===== src/rtl/vu_bar_renderer.sv =====
// Vertical VU bar pixel source: level -> bar height with peak-hold marker, RGB 3/3/2 out.
// Level and peak state only change on frame_start so a frame is always drawn from one snapshot.
module vu_bar_renderer #(
    parameter int H_ACTIVE    = 640,
    parameter int V_ACTIVE    = 480,
    parameter int C_SIZE      = 9,
    parameter int LVL_W       = 8,
    parameter int SCALE_SHIFT = 1,
    parameter int BAR_X0      = 288,
    parameter int BAR_W       = 64,
    parameter int YEL_ROW     = 320,
    parameter int RED_ROW     = 420,
    parameter int PEAK_THICK  = 4,
    parameter int HOLD_FRAMES = 30,
    parameter int DECAY       = 4
) (
    input  logic             pixel_clock,
    input  logic             reset,
    input  logic [LVL_W-1:0] level,
    input  logic             level_valid,
    input  logic [C_SIZE:0]  h_pos,
    input  logic [C_SIZE:0]  v_pos,
    input  logic             active,
    input  logic             frame_start,
    output logic [2:0]       red,
    output logic [2:0]       green,
    output logic [1:0]       blue
);

    localparam int PW  = C_SIZE + 1;
    localparam int HCW = $clog2(HOLD_FRAMES + 1);

    localparam logic [7:0] COL_BLACK  = 8'b000_000_00;
    localparam logic [7:0] COL_WHITE  = 8'b111_111_11;
    localparam logic [7:0] COL_GREEN  = 8'b000_111_00;
    localparam logic [7:0] COL_YELLOW = 8'b111_111_00;
    localparam logic [7:0] COL_RED    = 8'b111_000_00;

    // Scaled level, clipped to the screen height; computed wide so large levels never wrap.
    function automatic logic [PW-1:0] sat_height(input logic [LVL_W-1:0] lvl);
        logic [31:0] scaled;
        scaled = 32'(lvl) << SCALE_SHIFT;
        if (scaled >= 32'(V_ACTIVE)) return PW'(V_ACTIVE);
        return PW'(scaled);
    endfunction

    // One decay step: drop by DECAY, but never below zero nor below the current bar.
    function automatic logic [PW-1:0] decay_peak(input logic [PW-1:0] peak,
                                                 input logic [PW-1:0] floor_h);
        if ({1'b0, peak} > ({1'b0, floor_h} + (PW+1)'(DECAY))) return peak - PW'(DECAY);
        return floor_h;
    endfunction

    logic [LVL_W-1:0] shadow;
    logic [PW-1:0]    bar_h;
    logic [PW-1:0]    peak_h;
    logic [HCW-1:0]   hold_cnt;
    logic [PW-1:0]    new_h;

    logic [PW-1:0]    row;
    logic [PW-1:0]    peak_lo;
    logic             in_range;
    logic             in_col;
    logic [7:0]       rgb_p0;
    logic [7:0]       rgb_p1;

    always_comb begin
        new_h    = sat_height(shadow);
        row      = PW'(V_ACTIVE - 1) - v_pos;
        in_range = (h_pos < PW'(H_ACTIVE)) && (v_pos < PW'(V_ACTIVE));
        in_col   = (h_pos >= PW'(BAR_X0)) && (h_pos < PW'(BAR_X0 + BAR_W));
        peak_lo  = (peak_h > PW'(PEAK_THICK)) ? peak_h - PW'(PEAK_THICK) : '0;
        rgb_p0   = COL_BLACK;
        if (active && in_range && in_col) begin
            if ((peak_h != '0) && (row >= peak_lo) && (row < peak_h)) begin
                rgb_p0 = COL_WHITE;
            end else if (row < bar_h) begin
                if (row < PW'(YEL_ROW))      rgb_p0 = COL_GREEN;
                else if (row < PW'(RED_ROW)) rgb_p0 = COL_YELLOW;
                else                         rgb_p0 = COL_RED;
            end
        end
    end

    // p0 -> p1: frame-rate state update and registered pixel colour
    always_ff @(posedge pixel_clock) begin
        if (reset) begin
            shadow   <= '0;
            bar_h    <= '0;
            peak_h   <= '0;
            hold_cnt <= '0;
            rgb_p1   <= COL_BLACK;
        end else begin
            rgb_p1 <= rgb_p0;
            if (level_valid) shadow <= level;
            if (frame_start) begin
                bar_h <= new_h;
                if (new_h >= peak_h) begin
                    peak_h   <= new_h;
                    hold_cnt <= HCW'(HOLD_FRAMES);
                end else if (hold_cnt != '0) begin
                    hold_cnt <= hold_cnt - 1'b1;
                end else begin
                    peak_h <= decay_peak(peak_h, new_h);
                end
            end
        end
    end

    assign red   = rgb_p1[7:5];
    assign green = rgb_p1[4:2];
    assign blue  = rgb_p1[1:0];

endmodule


===== config.mk =====
export PLATFORM = ihp-sg13g2
export DESIGN_NAME = vu_bar_renderer
export DESIGN_NICKNAME = d
export VERILOG_FILES = /design/src/rtl/vu_bar_renderer.sv
export SDC_FILE = /design/constraint.sdc
export NUM_CORES = 1
export LEC_CHECK = 0
export BUFFER_PORTS_ARGS = -buffer_cell sg13g2_buf_4
export CELL_PAD_IN_SITES_DETAIL_PLACEMENT = 1
export CELL_PAD_IN_SITES_GLOBAL_PLACEMENT = 1
export CORE_MARGIN = 18
export CORE_UTILIZATION = 46
export CTS_CLUSTER_DIAMETER = 40
export DETAILED_ROUTE_END_ITERATION = 12
export PLACE_DENSITY_LB_ADDON = 0.25
export SLEW_MARGIN = 30
export SYNTH_ARGS = -nofsm -noshare
export SYNTH_HDL_FRONTEND = slang
export SYNTH_SLANG_ARGS = --single-unit

===== constraint.sdc =====
create_clock -name pixel_clock -period 2.1 [get_ports pixel_clock]
set_clock_uncertainty 0.05 [all_clocks]
set_input_delay 0.315 -clock pixel_clock [delete_from_list [all_inputs] [get_ports pixel_clock]]
set_output_delay 0.315 -clock pixel_clock [all_outputs]
set_load 0.05 [all_outputs]

# Word-level counts from Yosys, hierarchy flattened
# Cells that the tools add are included.
[totals] inputBits=33 output_inout_bits=8 register_bits=41
[classes] bitwise=1 eq_ne=1 add_sub_neg=4 n_reduce_logical=12 magnitude_cmp=13 n_mux=19
[ops] op="$mux 10" count=7
[ops] op="$lt 10x9->1 const B" count=4
[ops] op="$mux 8" count=3
[ops] op="$ge 10x10->1" count=2
[ops] op="$lt 10x10->1" count=2
[ops] op="$mux 5" count=3
[ops] op="$add 10x3->11 const B" count=1
[ops] op="$gt 10x11->1" count=1
[ops] op="$ge 10x9->1 const B" count=1
[ops] op="$gt 10x3->1 const B" count=1
[ops] op="$lt 10x10->1 const B" count=1
[ops] op="$reduce_bool 10->1" count=1
[ops] op="$sub 10x3->10 const B" count=1
[ops] op="$sub 9x10->10 const A" count=1
[ops] op="$ge 9x9->1 const B" count=1
[ops] op="$logic_and 1x1->1" count=6
[ops] op="$mux 1" count=6
[ops] op="$reduce_bool 5->1" count=1
[ops] op="$sub 5x1->5 const B" count=1
[ops] op="$reduce_and 2->1" count=2
[ops] op="$ne 2x2->1 const B" count=1
[ops] op="$reduce_bool 2->1" count=1
[ops] op="$reduce_or 2->1" count=1
[ops] op="$not 1->1" count=1

# Longest topological paths before layout
[logic_depth] ltp_word=13 depth_mapped=12 mapped_depth_nobuf=8

# Least setup slack after synthesis
# OpenSTA, ideal clock, no wires.
[synth_path] path_type="register to register" startpoint="register shadow[3]" endpoint="register peak_h[2]" arrival_ns=1.464 n_path_buf=3 setup_time_ns=0.126 path_stages_with_launch=12 path_slack_ns=0.460 required_ns=1.924 path_cell_list="dfrbpq_1 -> buf_16 -> and4_1 -> buf_8 -> nand4_1 -> a21o_1 -> or4_1 -> a21oi_2 -> or2_2 -> buf_8 -> nand4_1 -> a21oi_1"
[synth_via] elab_chain_cells=13 elab_cells_between_ends=16
[synth_lines] item="start: declaration" line_no="54" source="logic [LVL_W-1:0] shadow;"
[synth_lines] item="start signal: assignment" line_no="95" source="if (level_valid) shadow <= level;"
[synth_lines] item="$ge 9x9->1" line_no="43" source="if (scaled >= 32'(V_ACTIVE)) return PW'(V_ACTIVE);"
[synth_lines] item="$mux 1" line_no="43"
[synth_lines] item="$mux 10 (*)" line_no="44" source="return PW'(scaled);"
[synth_lines] item="$add 10x3->11" line_no="50" source="if ({1'b0, peak} > ({1'b0, floor_h} + (PW+1)'(DECAY))) return peak - PW'(DECAY);"
[synth_lines] item="$gt 10x11->1" line_no="50"
[synth_lines] item="$mux 1" line_no="50"
[synth_lines] item="$mux 1" line_no="101" source="end else if (hold_cnt != '0) begin"
[synth_lines] item="$mux 1" line_no="98" source="if (new_h >= peak_h) begin"
[synth_lines] item="$mux 1" line_no="96" source="if (frame_start) begin"
[synth_lines] item="$mux 1" line_no="87" source="if (reset) begin"
[synth_lines] item="$mux 10" line_no="51" source="return floor_h;"
[synth_lines] item="$mux 10" line_no="101"
[synth_lines] item="$mux 10" line_no="98"
[synth_lines] item="end signal: assignment" line_no="99" source="peak_h <= new_h;"
[synth_lines] item="end signal: assignment" line_no="104" source="peak_h <= decay_peak(peak_h, new_h);"
[synth_lines] item="end: declaration" line_no="56" source="logic [PW-1:0] peak_h;"
# Mark *: on every way between the ends. The rest lies on a longest branch, timed or not. The select of a mux whose other input is x is not followed.
# A chain may end at the register's enable or synchronous reset.

# Final worst setup path
[layout_path] startpoint="register shadow[7]" endpoint="register peak_h[3]"
# Same word-level chain as after synthesis.

==> flow_summary.ini <==
[clock_network]
cts_tree = done
cts_sinks = 33
postCtsSetupRepairBufs = 0
cts_buffer_depth = 2
cts_max_level = 3
cts_made_buffers = 9
cts.repair.resized = 0
clkTransAtPathRegs_ns = 0.04
clk_latency_ns = 0.22
cts_root_buf = buf_4
hold_buffers = 0

[pwr]
power_leakage_uw = 0.3408
p_per_area_mw_per_mm2 = 428.9
peakVddDrop_uv = 6104

[floorplan]
initial_utilization = 0.4679
nWellTaps = 0
coreArea_mm2 = 0.01210
fp.dieH_um = 147.0
die_w_um = 147.0
num_rows = 29
dieArea_mm2 = 0.02159
io_pins = 41

[critical_path]
crit_start = shadow[7]
r2r_end = peak_h[3]
endpoint_kind = flip-flop
worst-r2r-cell-count = 8
critPathCapture = peak_h[3]
r2r-start = shadow[7]
r2r_slack_ns = 0.30
cp_data_arrival_time_ns = 1.83
crit_path_start_kind = flip-flop
path_max_fanout = 7
required_ns = 2.13
critPathKind = flip-flop to flip-flop

[hold_path]
hp-class = input port to flip-flop
whs_path_depth = 2

[grt]
grt_pass1_wl_mm = 19.98
grtUsageTotal = 0.07915
grt_max_degree = 9
overflow = 0
antenna_found_initial = 0
first_global_vias = 3219

[sta]
period_minus_slack_ns = 1.797
tightest_slew_ns = 0.3110
rsz0062_at_grt = false
final.setup.worst_slack_ns = 0.3027
hold_ws_ns = 0.2050
post-route-period-util = 0.8559
hold_viol_final = 0
setup_viol = 0
fmax_mhz = 556.4
slew_viol_final = 0
setup_tns_ns = 0
drv_fanout = 0
relSlewSlack = 0.8760

[synth]
synth_cell_type_count = 36
yosys_warnings = 1
syn_area_mm2 = 0.005663
synth_seq_cells = 33
syn_avg_cell_area_um2 = 12.84
synth-seq-area-share = 0.2855
synth_cells = 441

[outcome]
outcome = finished clean

[routing]
routed_wirelength_mm = 12.04
via_count = 3123
postRouteAntennaNets = 0
drcViolationCount = 0
detail_route.vias_per_cell = 6.076
drtPass1Iterations = 4
drt_iter0_markers = 229
wl_per_cell_um = 23.43

[cells_and_area]
area_growth_pct = 9.612
n_antenna_cell = 0
drive_above_1_share = 0.09533
utilization = 0.5129
layout_commonest_cell = a21oi_1
fin_nets = 542
fin_area_mm2 = 0.006207
layout_common_cells = a21oi_1 (53), nand2_1 (46), buf_4 (43)

[placement]
hpwl_mm = 9.751
dp_slack_ns = 0.3421
finalWeightedCongestion = 0.4750
dpl_cell_area_mm2 = 0.006038
io_buffers = 34

[job]
cap_violations = 0
[Yosys cell counts]
cell type	n	share of area
mux2_1	5	0.016
nor3_1	14	0.022
buf_2	3	0.0048
nor4_2	1	0.0038
buf_8	13	0.054
o21ai_1	39	0.062
nand2_1	46	0.059
inv_1	15	0.014
nor2b_1	18	0.029
and2_1	17	0.027
or2_1	6	0.0096
nand4_1	11	0.021
nor2_2	1	0.0019
nand2b_1	21	0.034
or3_1	2	0.0045
or4_1	2	0.0051
a21o_1	15	0.034
nand3_1	16	0.026
nor2_1	26	0.033
and4_1	4	0.010
tiehi	1	0.0013
buf_16	1	0.0080
xor2_1	4	0.010
a21oi_1	53	0.085
nor3_2	1	0.0029
dfrbpq_1	33	0.29
and3_1	3	0.0067
nor4_1	5	0.0096
buf_4	4	0.010
xnor2_1	5	0.013
buf_1	30	0.038
a21oi_2	2	0.0051
a221oi_1	8	0.021
a22oi_1	12	0.023
nand3b_1	3	0.0067
or2_2	1	0.0019
[routing by layer]
layer,routed length [um],share of wire,vias to the layer above,track usage
Metal5,0,0,-,0
Metal3,4971,0.41,68,0.1141
Metal1,-,-,1655,-
Metal4,465,0.039,0,0.001727
Metal2,6604,0.55,1400,0.2135
[worst min-delay path by stage]
stage / start / end
final: reset / peak_h[4]
after global routing: reset / peak_h[2]
after CTS: reset / peak_h[4]
after detailed placement: bar_h[2] / bar_h[2]
after global placement: hold_cnt[2] / hold_cnt[2]
after floorplan: hold_cnt[2] / hold_cnt[2]
[where the power goes]
| part | internal [uW] | switching, uW | total [uW] |
|---|---|---|---|
| Sequential | 975 | 73.5 | 1050 |
| Clock | 167 | 157 | 324 |
| Combinational | 526 | 763 | 1290 |
[registers in the layout (all words and copies together), names as in the netlist]
| signal | cells |
|---|---|
| peak_h | 9 |
| hold_cnt | 5 |
| shadow | 8 |
| bar_h | 8 |
| rgb_p1 | 3 |
[critical path, stage by stage (launching register included)]
cell and delay [ns]:
dfrbpq_1 0.26, nand4_1 0.25, a221oi_1 0.24, nor4_1 0.08, nor3_1 0.18, a21oi_2 0.12
nor2_2 0.17, mux2_1 0.20, a221oi_1 0.11
[stage by stage]
step,cells,total power [uW]
finish,514,2662
global route,514,2868
CTS,514,2671
detailed placement,498,2336
global placement,498,2288
floorplan,473,2113
[layout make-up]
cell class                 count  area [um^2]
fill                         920         5895
multi-input combinational    341         3302
inverter                      15        81.65
tie                           33        239.5
clock inverter                 7        38.10
timing repair buffer          76        798.3
sequential                    33         1617
clock buffer                   9        130.6
[kinds of logic (layout without fill, tap and decap cells)]
| logic type | count (synthesis) | count (layout) | synth area share |
|---|---|---|---|
| other | 1 | 33 | 0.001282 |
| XOR/XNOR | 9 | 9 | 0.02307 |
| multiplexers | 5 | 5 | 0.01602 |
| AND/OR/NAND/NOR | 198 | 198 | 0.3143 |
| flip-flops | 33 | 33 | 0.2855 |
| buffers and inverters | 66 | 107 | 0.1301 |
| AO/OA/AOI/OAI | 129 | 129 | 0.2297 |
Power figures use the tool's default switching activity.
